### src/rtl/frame_read_arbiter.sv
// frame_read_arbiter: shares one single-port frame RAM between the video
// scanout (2x scaled, never stalled) and a secondary game-logic reader.
// Video owns every even-column visible cycle; the secondary requester takes
// the remaining cycles through a small IDLE/ISSUE/CAPTURE FSM.
//
// Optional build macro FRAME_ARB_BLANK_ONLY_EN: when defined, the secondary
// requester is only granted while the display is outside its visible region.
//
// Secondary handshake: sec_req is level-held with sec_addr stable until the
// request is accepted (IDLE->ISSUE). sec_ack is a one-cycle pulse and sec_data
// is valid in that same cycle; sec_data holds its value until the next ack.
// A requester keeping sec_req high in the cycle after sec_ack starts a new
// transaction.
module frame_read_arbiter #(
    parameter int FB_W = 320,
    parameter int FB_H = 240
) (
    input  logic        Clk,
    input  logic        Reset,
    input  logic        vid_active,
    input  logic [9:0]  drawX,
    input  logic [9:0]  drawY,
    output logic [1:0]  vid_pixel,
    input  logic        sec_req,
    input  logic [17:0] sec_addr,
    output logic        sec_ack,
    output logic [1:0]  sec_data,
    output logic [17:0] ram_addr,
    input  logic [1:0]  ram_data,
    output logic [1:0]  sec_state
);

    typedef enum logic [1:0] {
        IDLE    = 2'd0,
        ISSUE   = 2'd1,
        CAPTURE = 2'd2
    } sec_state_t;

    // Frame size kept one bit wider so FB_W*FB_H == 2^18 still compares correctly.
    localparam logic [18:0] FB_SIZE = 19'(FB_W * FB_H);

    sec_state_t  state;
    sec_state_t  state_next;
    logic        accept;
    logic        video_slot;
    logic        sec_slot_free;
    logic        sec_grant;
    logic [17:0] vid_addr;
    logic [17:0] sec_addr_q;
    logic        oob_q;
    logic [17:0] ram_addr_q;
    logic [1:0]  sec_data_q;
    logic        vid_v1;
    logic        act_d1;
    logic        unused_bits;

    // The row LSB is dropped by the 2x vertical scaling.
    assign unused_bits = drawY[0];

    // 2x scaled address; all operands widened to 18 bits before the multiply.
    assign vid_addr   = 18'(drawY[9:1]) * 18'(FB_W) + 18'(drawX[9:1]);
    assign video_slot = vid_active & ~drawX[0];

`ifdef FRAME_ARB_BLANK_ONLY_EN
    assign sec_slot_free = ~vid_active;
`else
    assign sec_slot_free = ~video_slot;
`endif

    // Out-of-range requests never touch the RAM; reset suppresses any grant.
    assign sec_grant = (state == ISSUE) & ~oob_q & sec_slot_free & ~Reset;
    assign sec_state = state;

    // RAM address mux: video first, then secondary, else hold the last address.
    always_comb begin
        ram_addr = ram_addr_q;
        if (video_slot) begin
            ram_addr = vid_addr;
        end else if (sec_grant) begin
            ram_addr = sec_addr_q;
        end
    end

    // Secondary FSM next-state and handshake outputs.
    always_comb begin
        state_next = state;
        accept     = 1'b0;
        sec_ack    = 1'b0;
        sec_data   = sec_data_q;
        case (state)
            IDLE: begin
                // sec_ack is only ever high in CAPTURE, so it is low here.
                if (sec_req) begin
                    state_next = ISSUE;
                    accept     = 1'b1;
                end
            end
            ISSUE: begin
                if (oob_q || sec_grant) begin
                    state_next = CAPTURE;
                end
            end
            CAPTURE: begin
                state_next = IDLE;
                sec_ack    = 1'b1;
                sec_data   = oob_q ? 2'd0 : ram_data;
            end
            default: begin
                state_next = IDLE;
            end
        endcase
    end

    // Secondary FSM state, latched request, held RAM address and held sec_data.
    always_ff @(posedge Clk) begin
        if (Reset) begin
            state      <= IDLE;
            sec_addr_q <= 18'd0;
            oob_q      <= 1'b0;
            ram_addr_q <= 18'd0;
            sec_data_q <= 2'd0;
        end else begin
            state      <= state_next;
            ram_addr_q <= ram_addr;
            if (accept) begin
                sec_addr_q <= sec_addr;
                oob_q      <= ({1'b0, sec_addr} >= FB_SIZE);
            end
            if (state == CAPTURE) begin
                sec_data_q <= sec_data;
            end
        end
    end

    // Video pipeline: issue cycle, RAM cycle, then register the pixel.
    always_ff @(posedge Clk) begin
        if (Reset) begin
            vid_v1    <= 1'b0;
            act_d1    <= 1'b0;
            vid_pixel <= 2'd0;
        end else begin
            vid_v1 <= video_slot;
            act_d1 <= vid_active;
            if (!act_d1) begin
                vid_pixel <= 2'd0;
            end else if (vid_v1) begin
                vid_pixel <= ram_data;
            end
        end
    end

endmodule
### config.mk
export PLATFORM = asap7
export DESIGN_NAME = frame_read_arbiter
export DESIGN_NICKNAME = d
export VERILOG_FILES = /design/src/rtl/frame_read_arbiter.sv
export SDC_FILE = /design/constraint.sdc
export NUM_CORES = 1
export LEC_CHECK = 0
export ABC_AREA = 1
export BUFFER_PORTS_ARGS = -buffer_cell BUFx2_ASAP7_75t_R
export CAP_MARGIN = 40
export CORE_UTILIZATION = 35
export CORNER = WC
export CTS_CLUSTER_SIZE = 30
export DETAILED_ROUTE_END_ITERATION = 10
export GPL_ROUTABILITY_DRIVEN = 0
export PLACE_DENSITY = 0.54
export SYNTH_ARGS = -nofsm -noshare
export SYNTH_HDL_FRONTEND = slang
export SYNTH_SLANG_ARGS = --single-unit
### constraint.sdc
# times in ps, capacitances in fF
create_clock -name Clk -period 1360 [get_ports Clk]
set_input_delay 204 -clock Clk [delete_from_list [all_inputs] [get_ports Clk]]
set_output_delay 204 -clock Clk [all_outputs]
set_load 1 [all_outputs]
### asap7_excerpts/config.mk
# From asap7/config.mk (excerpt)
# The design's config.mk overrides what is set with ?=.
export DONT_USE_CELLS          = *x1p*_ASAP7* *xp*_ASAP7*
export DONT_USE_CELLS          += SDF* ICG*
export MIN_ROUTING_LAYER       ?= M2
export MIN_CLK_ROUTING_LAYER   ?= M4
export MAX_ROUTING_LAYER       ?= M7
### asap7_excerpts/tech.lef
# From asap7/lef/asap7_tech_1x_201209.lef (excerpt)
LAYER M1
  TYPE ROUTING ;
  DIRECTION VERTICAL ;
  PITCH 0.036 ;
  WIDTH 0.018 ;
END M1
LAYER M2
  TYPE ROUTING ;
  DIRECTION HORIZONTAL ;
  WIDTH 0.018 ;
  PITCH 0.045 0.036 ;
END M2
LAYER M3
  TYPE ROUTING ;
  DIRECTION VERTICAL ;
  PITCH 0.036 ;
  WIDTH 0.018 ;
END M3
LAYER M4
  TYPE ROUTING ;
  DIRECTION HORIZONTAL ;
  PITCH 0.048 ;
  WIDTH 0.024 ;
END M4
LAYER M5
  TYPE ROUTING ;
  DIRECTION VERTICAL ;
  PITCH 0.048 ;
  WIDTH 0.024 ;
END M5
LAYER M6
  TYPE ROUTING ;
  DIRECTION HORIZONTAL ;
  PITCH 0.064 ;
  WIDTH 0.032 ;
END M6
LAYER M7
  TYPE ROUTING ;
  DIRECTION VERTICAL ;
  PITCH 0.064 ;
  WIDTH 0.032 ;
  TYPE ROUTING ;
  DIRECTION VERTICAL ;
END M7
# From asap7/lef/asap7sc7p5t_28_R_1x_220121a.lef (excerpt)
SITE asap7sc7p5t
  CLASS CORE ;
  SIZE 0.054 BY 0.270 ;
END asap7sc7p5t
### asap7_excerpts/setRC.tcl
# From asap7/setRC.tcl (excerpt)
# kohm/um and fF/um, for estimates until the routed wires are extracted.
set_layer_rc -layer M2 -resistance 4.62311E-02 -capacitance 1.84542E-01
set_layer_rc -layer M3 -resistance 3.63251E-02 -capacitance 1.53955E-01
set_layer_rc -layer M4 -resistance 2.03083E-02 -capacitance 1.89434E-01
set_layer_rc -layer M5 -resistance 1.93005E-02 -capacitance 1.71593E-01
set_layer_rc -layer M6 -resistance 1.18619E-02 -capacitance 1.76146E-01
set_layer_rc -layer M7 -resistance 1.25311E-02 -capacitance 1.47030E-01
set_wire_rc -signal -resistance 3.23151E-02 -capacitance 1.73323E-01
set_wire_rc -clock -resistance 5.13971E-02 -capacitance 1.44549E-01
### asap7_excerpts/cells.lib
/* An excerpt, not the whole library; the values are those that the flow read. It holds, for a
   selection of cell families, the type with the most instances after synthesis (run 1). Some cells
   of the worst setup path after layout (run 1) are included. Some of that path's arcs have their
   delay table, with only the index points near the path's slews and loads. Where several tables fit
   an arc's edges, the slowest sets its delay; tables that set no delay on this path are left out.
   Units and nominal conditions, the same in each file, are given once. Other cells, attributes and
   tables are omitted. */
/* asap7/lib/NLDM/asap7sc7p5t_AO_RVT_SS_nldm_211120.lib.gz */
library (asap7sc7p5t_AO_RVT_SS_nldm_211120) {
  delay_model : table_lookup;
  capacitive_load_unit (1,ff);
  leakage_power_unit : "1pW";
  time_unit : "1ps";
  voltage_unit : "1V";
  nom_temperature : 100;
  nom_voltage : 0.63;
  operating_conditions (PVT_0P63V_100C) {
    process : 1;
    temperature : 100;
    voltage : 0.63;
  }
  lu_table_template (delay_template_7x7_x1) {
    variable_1 : input_net_transition;
    variable_2 : total_output_net_capacitance;
  }
  cell (AO21x1_ASAP7_75t_R) {
    area : 0.08748;
    leakage_power () {
      value : 1595.57;
    }
    pin (Y) {
      direction : output;
      function : "(A1 * A2) + (B)";
    }
    pin (A1) {
      direction : input;
      capacitance : 0.514506;
      rise_capacitance : 0.514506;
      fall_capacitance : 0.50706;
    }
    pin (A2) {
      direction : input;
      capacitance : 0.528252;
      rise_capacitance : 0.528014;
      fall_capacitance : 0.528252;
    }
    pin (B) {
      direction : input;
      capacitance : 0.529141;
      rise_capacitance : 0.525341;
      fall_capacitance : 0.529141;
    }
  }
  cell (AOI21x1_ASAP7_75t_R) {
    area : 0.11664;
    pin (Y) {
      direction : output;
      function : "(!A1 * !B) + (!A2 * !B)";
      timing () {
        related_pin : "B";
        timing_sense : negative_unate;
        timing_type : combinational;
        when : "(A1 * !A2)";
        cell_fall (delay_template_7x7_x1) {
          index_1 ("20, 40, 80, 160");
          index_2 ("1.44, 2.88");
          values ( \
            "17.3243, 22.6154", \
            "23.3249, 30.1635", \
            "31.9735, 41.4654", \
            "43.9406, 56.9606" \
          );
        }
      }
    }
    pin (A1) {
      direction : input;
      capacitance : 1.02945;
      rise_capacitance : 1.02081;
      fall_capacitance : 1.02945;
    }
    pin (A2) {
      direction : input;
      capacitance : 0.885352;
      rise_capacitance : 0.885352;
      fall_capacitance : 0.883103;
    }
    pin (B) {
      direction : input;
      capacitance : 1.06635;
      rise_capacitance : 1.06635;
      fall_capacitance : 1.06424;
    }
  }
}
/* asap7/lib/NLDM/asap7sc7p5t_INVBUF_RVT_SS_nldm_220122.lib.gz */
library (asap7sc7p5t_INVBUF_RVT_SS_nldm_211120) {
  lu_table_template (delay_template_7x7_x1) {
    variable_1 : input_net_transition;
    variable_2 : total_output_net_capacitance;
  }
  cell (BUFx2_ASAP7_75t_R) {
    area : 0.0729;
    pin (Y) {
      direction : output;
      function : "A";
      timing () {
        related_pin : "A";
        timing_sense : positive_unate;
        timing_type : combinational;
        cell_rise (delay_template_7x7_x1) {
          index_1 ("20, 40");
          index_2 ("1.44, 2.88");
          values ( \
            "29.897, 35.1704", \
            "36.702, 41.9959" \
          );
        }
      }
    }
    pin (A) {
      direction : input;
      capacitance : 0.5065;
      rise_capacitance : 0.5065;
      fall_capacitance : 0.506375;
    }
  }
  cell (INVx1_ASAP7_75t_R) {
    area : 0.04374;
    leakage_power () {
      value : 707.158;
    }
    pin (Y) {
      direction : output;
      function : "!A";
      timing () {
        related_pin : "A";
        timing_sense : negative_unate;
        timing_type : combinational;
        cell_rise (delay_template_7x7_x1) {
          index_1 ("80, 160");
          index_2 ("2.88, 5.76, 11.52");
          values ( \
            "49.924, 70.5385, 107.323", \
            "67.3146, 96.2208, 137.845" \
          );
        }
      }
    }
    pin (A) {
      direction : input;
      capacitance : 0.578766;
      rise_capacitance : 0.578766;
      fall_capacitance : 0.578112;
    }
  }
}
/* asap7/lib/NLDM/asap7sc7p5t_OA_RVT_SS_nldm_211120.lib.gz */
library (asap7sc7p5t_OA_RVT_SS_nldm_211120) {
  lu_table_template (delay_template_7x7_x1) {
    variable_1 : input_net_transition;
    variable_2 : total_output_net_capacitance;
  }
  cell (OAI21x1_ASAP7_75t_R) {
    area : 0.11664;
    pin (Y) {
      direction : output;
      function : "(!A1 * !A2) + (!B)";
      timing () {
        related_pin : "B";
        timing_sense : negative_unate;
        timing_type : combinational;
        when : "(!A1 * A2)";
        cell_fall (delay_template_7x7_x1) {
          index_1 ("40, 80");
          index_2 ("1.44, 2.88, 5.76");
          values ( \
            "25.5968, 32.918, 45.6785", \
            "33.9448, 43.7124, 59.3138" \
          );
        }
      }
    }
    pin (A1) {
      direction : input;
      capacitance : 1.02824;
      rise_capacitance : 1.02824;
      fall_capacitance : 1.01848;
    }
    pin (A2) {
      direction : input;
      capacitance : 0.874367;
      rise_capacitance : 0.874367;
      fall_capacitance : 0.872499;
    }
    pin (B) {
      direction : input;
      capacitance : 1.16756;
      rise_capacitance : 1.16664;
      fall_capacitance : 1.16756;
    }
  }
}
/* asap7/lib/NLDM/asap7sc7p5t_SEQ_RVT_SS_nldm_220123.lib */
library (asap7sc7p5t_SEQ_RVT_SS_nldm_220123) {
  cell (DFFHQNx1_ASAP7_75t_R) {
    area : 0.2916;
    leakage_power () {
      value : 3148.24;
    }
    pin (QN) {
      direction : output;
      function : "IQN";
    }
    pin (CLK) {
      direction : input;
      capacitance : 0.446638;
      rise_capacitance : 0.446567;
      fall_capacitance : 0.446638;
    }
    pin (D) {
      direction : input;
      capacitance : 0.524726;
      rise_capacitance : 0.524726;
      fall_capacitance : 0.518657;
    }
    ff (IQN,IQNN) {
      clocked_on : "CLK";
      next_state : "!D";
    }
  }
}
/* asap7/lib/NLDM/asap7sc7p5t_SIMPLE_RVT_SS_nldm_211120.lib.gz */
library (asap7sc7p5t_SIMPLE_RVT_SS_nldm_211120) {
  lu_table_template (delay_template_7x7_x1) {
    variable_1 : input_net_transition;
    variable_2 : total_output_net_capacitance;
  }
  cell (FAx1_ASAP7_75t_R) {
    area : 0.20412;
    pin (CON) {
      direction : output;
      function : "(!A * !B) + (!A * !CI) + (!B * !CI)";
    }
    pin (SN) {
      direction : output;
      function : "(A * B * !CI) + (A * !B * CI) + (!A * B * CI) + (!A * !B * !CI)";
      timing () {
        related_pin : "CI";
        timing_sense : positive_unate;
        timing_type : combinational;
        when : "(!A * B)";
        cell_fall (delay_template_7x7_x1) {
          index_1 ("10, 20, 40, 80");
          index_2 ("2.88, 5.76");
          values ( \
            "123.472, 210.857", \
            "126.206, 213.681", \
            "131.954, 219.556", \
            "144.873, 230.908" \
          );
        }
      }
    }
    pin (A) {
      direction : input;
      capacitance : 1.68142;
      rise_capacitance : 1.68142;
      fall_capacitance : 1.67812;
    }
    pin (B) {
      direction : input;
      capacitance : 1.83977;
      rise_capacitance : 1.83875;
      fall_capacitance : 1.83977;
    }
    pin (CI) {
      direction : input;
      capacitance : 1.3961;
      rise_capacitance : 1.3915;
      fall_capacitance : 1.3961;
    }
  }
  cell (NAND2x1_ASAP7_75t_R) {
    area : 0.08748;
    leakage_power () {
      value : 1019.9;
    }
    pin (Y) {
      direction : output;
      function : "(!A) + (!B)";
      timing () {
        related_pin : "B";
        timing_sense : negative_unate;
        timing_type : combinational;
        cell_rise (delay_template_7x7_x1) {
          index_1 ("10, 20, 40, 80, 160");
          index_2 ("0.72, 1.44, 2.88, 5.76");
          values ( \
            "13.9611, 18.9133, 28.3629, 46.9443", \
            "17.548, 22.3197, 31.8669, 50.5575", \
            "23.1055, 29.3877, 39.2225, 57.8283", \
            "30.7731, 39.3122, 52.6255, 72.7843", \
            "41.2719, 53.0757, 71.5333, 99.1841" \
          );
        }
      }
    }
    pin (A) {
      direction : input;
      capacitance : 0.924899;
      rise_capacitance : 0.924899;
      fall_capacitance : 0.89242;
    }
    pin (B) {
      direction : input;
      capacitance : 0.924444;
      rise_capacitance : 0.924352;
      fall_capacitance : 0.924444;
    }
  }
  cell (NOR2x1_ASAP7_75t_R) {
    area : 0.08748;
    pin (Y) {
      direction : output;
      function : "(!A * !B)";
      timing () {
        related_pin : "B";
        timing_sense : negative_unate;
        timing_type : combinational;
        cell_fall (delay_template_7x7_x1) {
          index_1 ("10, 20, 40, 80");
          index_2 ("1.44, 2.88, 5.76");
          values ( \
            "15.5936, 22.746, 36.7519", \
            "19.281, 26.4083, 40.5106", \
            "25.8017, 33.9297, 48.0459", \
            "35.2207, 46.3748, 63.4005" \
          );
        }
      }
    }
    pin (A) {
      direction : input;
      capacitance : 0.940205;
      rise_capacitance : 0.913092;
      fall_capacitance : 0.940205;
    }
    pin (B) {
      direction : input;
      capacitance : 0.955654;
      rise_capacitance : 0.955654;
      fall_capacitance : 0.953931;
    }
  }
}
======== Yosys cells after proc, flatten, opt, wreduce, memory -nomap -nowiden ========
Index checks and enable logic that the tools add are counted.
word-level totals
  flip-flop bits (word level) ............. 45
  bits in latches ......................... 0
  memory bits (writable) .................. 0
  bits in read-only memories .............. 0
  input port bits ......................... 44
  logic and storage cells ................. 38
  memories ................................ 0
cells by class
  add/subtract/negate cells ............... 1
  $mul .................................... 1
  div/mod/pow operators ................... 0
  magnitude comparators ................... 1
  eq/ne operators ......................... 4
  shifts and indexed selects .............. 0
  muxes and demuxes ....................... 10
  bitwise gates (word level) .............. 9
  reductions and logical operators ........ 4
operators with widths
  cell                                                                                    number
  18-bit two-way mux                                                                      2
  18-bit by 9-bit adder with 18-bit output                                                1
  18-bit by 17-bit greater-or-equal comparator with 1-bit output (second input constant)  1
  9-bit by 3-bit multiplier with 12-bit output (second input constant)                    1
  2-bit two-way mux                                                                       4
  1-bit NOT                                                                               5
  1-bit AND                                                                               4
  2-bit one-hot mux with 2 select lines                                                   1
  1-bit two-way mux                                                                       3
  2-bit by 1-bit == test with 1-bit output (second input constant)                        1
  2-bit == test (second input constant)                                                   1
  2-bit zero test                                                                         1
  2-bit by 1-bit inequality test with 1-bit output (second input constant)                1
  2-bit inequality test (second input constant)                                           1
  2-bit AND reduction                                                                     1
  2-bit OR reduction                                                                      1
  1-bit logical OR                                                                        1

======== Depth between registers and ports, before layout ========
Gate-level depths: netlist (run 1).
  depth after elaboration ................. 8
  depth in mapped cells ................... 14
  depth with buffers taken out ............ 14

======== Worst setup path after synthesis (run 1) ========
OpenSTA, ideal clock, no wires.
  path kind ............................... input to output
  from .................................... input drawY[5]
  to ...................................... output ram_addr[15]
  arrival time ............................ 689.2 ps
  required time ........................... 1156.0 ps
  path slack .............................. 466.8 ps
  stages .................................. 13
  buffers on the path ..................... 1
  cell sequence ........................... BUFx6f NAND2x1 INVx1 FAx1 INVx1 NOR2x1 OAI21x1 AOI21x1 NAND2x1 NOR2x1 AOI21x1 OAI21x1 NAND2x1
between the ends
  cells in the longest elaborated chain, start to end .. 3
RTL lines
  item                                          RTL line  text
  from (decl)                                   22        input logic [9:0] drawY,
  9-bit by 3-bit multiplier with 12-bit output  61        assign vid_addr = 18'(drawY[9:1]) * 18'(FB_W) + 18'(drawX[9:1]);
  18-bit by 9-bit adder with 18-bit output      61
  18-bit two-way mux                            77        if (video_slot) begin
  to (decl)                                     28        output logic [17:0] ram_addr,
Every way passes these cells.

======== Worst setup path in the final report (run 1) ========
Ends and elaborated chain as after synthesis.

======== The excerpt's cells in the synthesized netlist (run 1) ========
instances and area
  library cell                   number  area (um^2)
  DFFHQNx1                       45      13.122
  NAND2x1                        40      3.499
  INVx1                          39      1.706
  AO21x1                         29      2.537
  BUFx2                          24      1.750
  NOR2x1                         23      2.012
  AOI21x1                        22      2.566
  OAI21x1                        22      2.566
  FAx1                           4       0.816
  types not in the excerpt (18)  102     11.547
  all cells                      350     42.122

======== Slew, load and delay along the final worst setup path (run 1) ========
Loads are pin plus wire capacitance. Wire resistance can move a delay away from a plain table lookup.
start of the path
  path kind ............................... input to output
  input arrival ........................... 204.0 ps
arcs
  library cell  timing arc  edges         input wire delay (ps)  slew at the input (ps)  load capacitance (fF)  arc delay (ps)
  BUFx2         A to Y      fall to fall  0.0                    0.1                     6.54                   40.3
  NAND2x1       B to Y      fall to rise  0.4                    41.1                    1.85                   32.4
  INVx1         A to Y      rise to fall  0.1                    39.1                    1.43                   23.1
  FAx1          CI to SN    fall to fall  0.1                    24.0                    2.90                   127.4
  INVx1         A to Y      fall to rise  0.2                    140.8                   3.75                   71.1
  NOR2x1        A to Y      rise to fall  0.2                    90.5                    2.10                   45.8
  OAI21x1       A1 to Y     fall to rise  0.1                    46.1                    2.33                   37.7
  AOI21x1       B to Y      rise to fall  0.2                    50.1                    2.79                   32.4
  NAND2x1       B to Y      fall to rise  0.4                    37.5                    1.05                   25.2
  NOR2x1        B to Y      rise to fall  0.1                    27.3                    2.63                   27.8
  AOI21x1       A2 to Y     fall to rise  0.2                    37.8                    2.18                   32.5
  OAI21x1       B to Y      rise to fall  0.2                    67.3                    1.97                   34.6
  NAND2x1       B to Y      fall to rise  0.1                    38.0                    0.59                   21.5
  BUFx2         A to Y      rise to rise  0.0                    23.4                    1.15                   30.0
at the end point
  arrival time ............................ 788.1 ps
  required time ........................... 1156.0 ps
  path slack .............................. 367.9 ps

==> results of run 1 <==
[final cells by class]
class | count | share of cell area
Tap cell | 80 | 0.04835
Sequential cell | 45 | 0.2720
Clock buffer | 6 | 0.01481
Timing Repair Buffer | 70 | 0.1058
Clock inverter | 1 | 0.001511
Inverter | 41 | 0.03838
Multi-Input combinational cell | 237 | 0.5192
[Yosys cell counts (all sizes together)]
cell    count
DFFHQN     45
NAND2      43
INV        41
AO21       29
AND2       27
BUF        27
NOR2       24
AOI21      22
OAI21      22
OA21       18
XOR2       16
OA211      13
OR3         9
FA          4
AND3        3
NAND3       2
XNOR2       2
NOR3        1
OAI22       1
OR2         1
[registers in the layout, summed over array words and instances (netlist names)]
name / flops
sec_addr_q: 18
sec_state: 2
ram_addr_q: 18
vid_v1: 1
oob_q: 1
vid_pixel: 2
act_d1: 1
sec_data_q: 2
[stage by stage]
stage / total power [uW] / cell area [um2] / worst slack [ps]
final: 83.01 / 48.25 / 367.9
after global routing: 86.47 / 48.25 / 320.2
after CTS: 83.87 / 48.25 / 358.7
after detailed placement: 67.14 / 47.46 / 357.9
after global placement: 66.99 / 47.46 / 360.6
after floorplan: 61.79 / 42.12 / 466.8
[worst max-delay path, stage by stage]
cell and delay [ps]:
BUFx2 40, NAND2x1 32, INVx1 23, FAx1 127, INVx1 71, NOR2x1 46, OAI21x1 38, AOI21x1 32
NAND2x1 25, NOR2x1 28, AOI21x1 32, OAI21x1 35, NAND2x1 21, BUFx2 30
[logic make-up after synthesis]
logic type               share of synthesized area
AO/OA/AOI/OAI                               0.2651
XOR/XNOR                                   0.06957
adder cells (fa/ha/maj)                    0.01938
buffers and inverters                      0.09380
flip-flops                                  0.3115
AND/OR/NAND/NOR                             0.2406
[per-layer routing]
metal	share of wire	global-route usage
M2	0.39	0.1225
M3	0.48	0.1163
M4	0.086	0.02178
M5	0.044	0.02076
M6	0	0
M7	0	0
[worst min path at each step]
stage | endpoint | startpoint
floorplan | sec_addr_q[10]$_SDFFE_PP0P_ | sec_addr_q[10]$_SDFFE_PP0P_
global placement | sec_addr_q[13]$_SDFFE_PP0P_ | sec_addr_q[13]$_SDFFE_PP0P_
detailed placement | sec_addr_q[15]$_SDFFE_PP0P_ | sec_addr_q[15]$_SDFFE_PP0P_
CTS | sec_addr_q[15]$_SDFFE_PP0P_ | sec_addr_q[15]$_SDFFE_PP0P_
global route | sec_addr_q[15]$_SDFFE_PP0P_ | sec_addr_q[15]$_SDFFE_PP0P_
finish | sec_addr_q[15]$_SDFFE_PP0P_ | sec_addr_q[15]$_SDFFE_PP0P_
[power breakdown]
part / internal (uW) / switching (uW) / total, uW
combinational: 14.3 / 14.8 / 29.5
sequential: 34.5 / 1.42 / 36.0
clock: 7.87 / 9.56 / 17.4
total: 56.7 / 25.8 / 83.0
==> out/metrics.cfg, run 1 <==
[run_status]
status = finished clean

[floorplanning]
row_count = 40
initial_core_util = 0.3576
ios = 69
die_w_um = 12.97
coreArea_um2 = 117.8
dieArea_um2 = 168.2
die_y_um = 12.97

[layout]
final_common_cell = BUFx2
nets = 448
layout-drive-gt1-share = 0.3975
n_antenna_cell = 0
multi_input_area_um2 = 25.05
layout_common_cells = BUFx2 (70), DFFHQNx1 (45), NAND2x1 (40)
fin_cells = 480
final_util = 0.4095
fill_cells = 621
area_growth_pct = 14.54
regArea_um2 = 13.12

[placed_design]
port_buffers = 67
dpl.cell_count = 473
dp_hpwl_um = 574.6

[critical_path]
r2r_start = sec_state[0]$_SDFFE_PP0P_
worstRegToRegCells = 8
crit_arrival_ps = 788
r2r-end = ram_addr_q[12]$_SDFF_PP0_
critical_path.endpoint = ram_addr[15]
critPathLaunchType = input pin
cp_max_fo = 6
endpoint_kind = output port
startpoint = drawY[5]
reg2reg_slack_ps = 874
criticalPathCategory = input pin to output port
critPathRequiredTime_ps = 1156

[sta]
finalSetupViolations = 0
finalHoldViolCount = 0
worstMarginPinSlew_ps = 230.9
finalSetupTns_ps = 0
rsz0062_at_grt = no
period_minus_slack_ps = 992.1
slew_violations = 0
skew_ps = 6.225
worst_hold_slack_ps = 77.79
fmax_mhz = 1008
period_share = 0.7295
max_slew_margin = 0.2785

[yosys]
synth_area_um2 = 42.12
ys_ff_latch = 45
syn_avg_cell_area_um2 = 0.1203
synthTopCellsByArea = DFFHQNx1 (31%), NAND2x1 (8.3%), AOI21x1 (6.1%)
ys_types = 27
yosys_warnings = 1
syn_nets = 398
yosys.area.top_type = DFFHQNx1
netlist.area_leader.share = 0.3115
seq_area_frac_synth = 0.3115
syn_inst = 350

[clock_network]
clkTransAtPathRegs_ps = 36
hold_buffers = 0
h-tree-depth = 2
clkLatencyLatePin_ps = 82
numCtsBuffers = 5
cts-resized-gates = 0
cts_tree = built
cts_setup_buffers = 0
cts_root_buffer = BUFx4
cts.path.max_buffers = 2
cts.sinks = 45

[run]
maxCapViolations = 0

[min_path]
holdPathStages = 1
hold_class = flip-flop to flip-flop

[drt]
vias_per_cell = 5.923
wl_m4_um = 65
firstDrtPassIters = 2
routedLengthm2_um = 291
antenna_left = 0
wl_m3_um = 362
wl_um = 754
wl_per_cell_um = 1.571
drc = 0
vias = 2843
drt_iter0_drc = 45

[global_route]
grt_pass1_vias = 2867
overflow = 0
grt_max_degree = 30
grt_pass1_wl_um = 1256
groute.usage.overall = 0.05750

[pwr]
powerDensity_mw_per_mm2 = 1721
ir_drop_mv = 0.8267
leakagePower_uw = 0.5428

(Power assumes the default switching activity.)
==> run 2, diff against run 1 <==
- PLACE_DENSITY: 0.54 -> 0.56
- clock period: 1360 -> 872 ps (I/O delays scaled with it)
==> run 2 against run 1 <==
  * Critical path type unchanged
  * Sequential share of layout area is 0.12 points lower
  * Routed wire length decreased by 0.80%
  * Power up 59%
  * Final area is 0.45% higher
  * Global-route usage shrank 0.097 points
==> out/metrics.cfg, run 2 (synthesis results as in run 1) <==
[global_route]
grt_max_degree = 30  ; unchanged
groute.usage.overall = 0.05653  ; was 0.05750
overflow = 0  ; unchanged
grt_pass1_wl_um = 1238  ; was 1256 um
grt_pass1_vias = 2824  ; was 2,867

[drt]
wl_per_cell_um = 1.552  ; was 1.571 um
wl_um = 748  ; was 754 um
antenna_left = 0  ; unchanged
wl_m3_um = 341  ; was 362 um
firstDrtPassIters = 2  ; unchanged
drc = 0  ; unchanged
drt_iter0_drc = 28  ; was 45
wl_m4_um = 55  ; was 65 um
routedLengthm2_um = 324  ; was 291 um
vias = 2872  ; was 2,843
vias_per_cell = 5.959  ; was 5.923

[run_status]
status = finished clean  ; unchanged

[critical_path]
path_common_cell = NAND2x1  ; unchanged
crit_arrival_ps = 659  ; was 788 ps
cp_max_fo = 4  ; was 6
path_delay_family = compound AO/OA/AOI/OAI gates  ; was buffers and inverters
path_buf_inv = 3  ; was 4
critPathLaunchType = input pin  ; unchanged
slowest_stage = FAx1  ; unchanged
endpoint_kind = output port  ; unchanged
critical_path.max_stage_delay_ps = 104  ; was 127 ps
criticalPathCategory = input pin to output port  ; unchanged
path_cells = BUFx2 -> NAND2x1 -> INVx1 -> FAx1 -> AOI21x1 -> NAND2x1 -> NOR2x1 -> OAI21x1 -> AOI21x1 -> NAND2x1 -> NOR2x1 -> AOI21x1 -> OAI21x1 -> NAND2x1 -> BUFx2  ; was BUFx2 -> NAND2x1 -> INVx1 -> FAx1 -> INVx1 -> NOR2x1 -> OAI21x1 -> AOI21x1 -> NAND2x1 -> NOR2x1 -> AOI21x1 -> OAI21x1 -> NAND2x1 -> BUFx2
critPathRequiredTime_ps = 741  ; was 1156 ps

[floorplanning]
dieArea_um2 = 168.2  ; unchanged
die_w_um = 12.97  ; unchanged
ios = 69  ; unchanged
initial_core_util = 0.3576  ; unchanged
coreArea_um2 = 117.8  ; unchanged
row_count = 40  ; unchanged
die_y_um = 12.97  ; unchanged

[sta]
finalSetupTns_ps = 0  ; unchanged
worstMarginPinSlew_ps = 237.2  ; was 230.9 ps
period_minus_slack_ps = 789.3
period_share = 0.9052
max_slew_margin = 0.2587  ; was 0.2785
fmax_mhz = 1267
skew_ps = 5.275  ; was 6.225 ps
finalSetupViolations = 0  ; unchanged
slew_violations = 0  ; unchanged
rsz0062_at_grt = no  ; unchanged
finalHoldViolCount = 0  ; unchanged

[clock_network]
cts.sinks = 45  ; unchanged
cts_root_buffer = BUFx4  ; unchanged
cts_tree = built  ; unchanged
cts_setup_buffers = 0  ; unchanged
cts-resized-gates = 0  ; unchanged
h-tree-depth = 2  ; unchanged
hold_buffers = 0  ; unchanged
cts.path.max_buffers = 2  ; unchanged
numCtsBuffers = 5  ; unchanged
clkTransAtPathRegs_ps = 38  ; was 36 ps
clkLatencyLatePin_ps = 81  ; was 82 ps

[layout]
area_growth_pct = 15.06  ; was 14.54%
reg.largest.list = ram_addr_q: 18 flops, sec_addr_q: 18 flops  ; unchanged
fin_cells = 482  ; was 480
layout-drive-gt1-share = 0.3980  ; was 0.3975
n_antenna_cell = 0  ; unchanged
nets = 449  ; was 448
final_common_cell = BUFx2  ; unchanged
layout_common_cells = BUFx2 (71), DFFHQNx1 (45), NAND2x1 (40)  ; was BUFx2 (70), DFFHQNx1 (45), NAND2x1 (40)

[placed_design]
port_buffers = 67  ; unchanged
dpl.cell_count = 474  ; was 473
dp_hpwl_um = 571  ; was 574.6 um

[pwr]
leakagePower_uw = 0.5458  ; was 0.5428 uW
ir_drop_mv = 1.194  ; was 0.8267 mV
power_uw = 132.1  ; was 83.01 uW
powerDensity_mw_per_mm2 = 2726  ; was 1721 mW/mm2

[min_path]
hold_class = input pin to flip-flop  ; was flip-flop to flip-flop

[run]
maxCapViolations = 0  ; unchanged

-- run 2: power breakdown --
group	internal, uW	leakage, uW	total [uW]	switching, uW
Combinational	22.5	0.406	46.0	23.1
Sequential	53.8	0.123	56.1	2.18
Clock	15.1	0.0163	30.0	14.9
-- run 2: cell type report --
cell class / instances / area, um2
Clock buffer: 8 / 0.9477
Fill cell: 655 / 69.34
Inverter: 41 / 1.837
Multi-Input combinational cell: 237 / 25.05
Sequential cell: 45 / 13.12
Tap cell: 80 / 2.333
Timing Repair Buffer: 71 / 5.176
-- run 2: metal layers --
metal | global-route usage | vias up | part of all wire
M7 | 0 | - | 0
M6 | 0 | 0 | 0
M5 | 0.01755 | 0 | 0.036
M4 | 0.01699 | 34 | 0.074
M3 | 0.1082 | 107 | 0.46
M2 | 0.1343 | 1528 | 0.43
M1 | - | 1203 | -
-- run 2: path summary, 6_finish.rpt --
kind / startpoint / end / slack (ps) / depth (start not counted)
max: drawY[3] / ram_addr[16] / 83 / 15
min: vid_active / act_d1$_SDFF_PP0_ / 78 / 3
max reg2reg: sec_state[0]$_SDFFE_PP0P_ / ram_addr_q[12]$_SDFF_PP0_ / 385 / 8
min reg2reg: sec_addr_q[12]$_SDFFE_PP0P_ / sec_addr_q[12]$_SDFFE_PP0P_ / 79 / 1
-- run 2: metrics by stage --
stage	hold slack [ps]	util	area [um2]	setup WS (ps)
finish	77.80	0.4114	48.46	82.67
CTS	76.89	0.4114	48.46	71.79
global placement	78.09	0.4033	47.52	78.16
floorplan	75.33	-	42.12	125.2
global route	78.82	0.4114	48.46	40.40
detailed placement	77.98	0.4033	47.52	72.00
-- run 2: worst reg2reg max path: stages, from the launching register on --
cell      delay (ps)
DFFHQNx1          91
INVx1             35
AND3x1            50
AND3x1            45
INVx1             87
AO21x1            62
AO21x1            42
NAND2x2           24
AND2x2            31
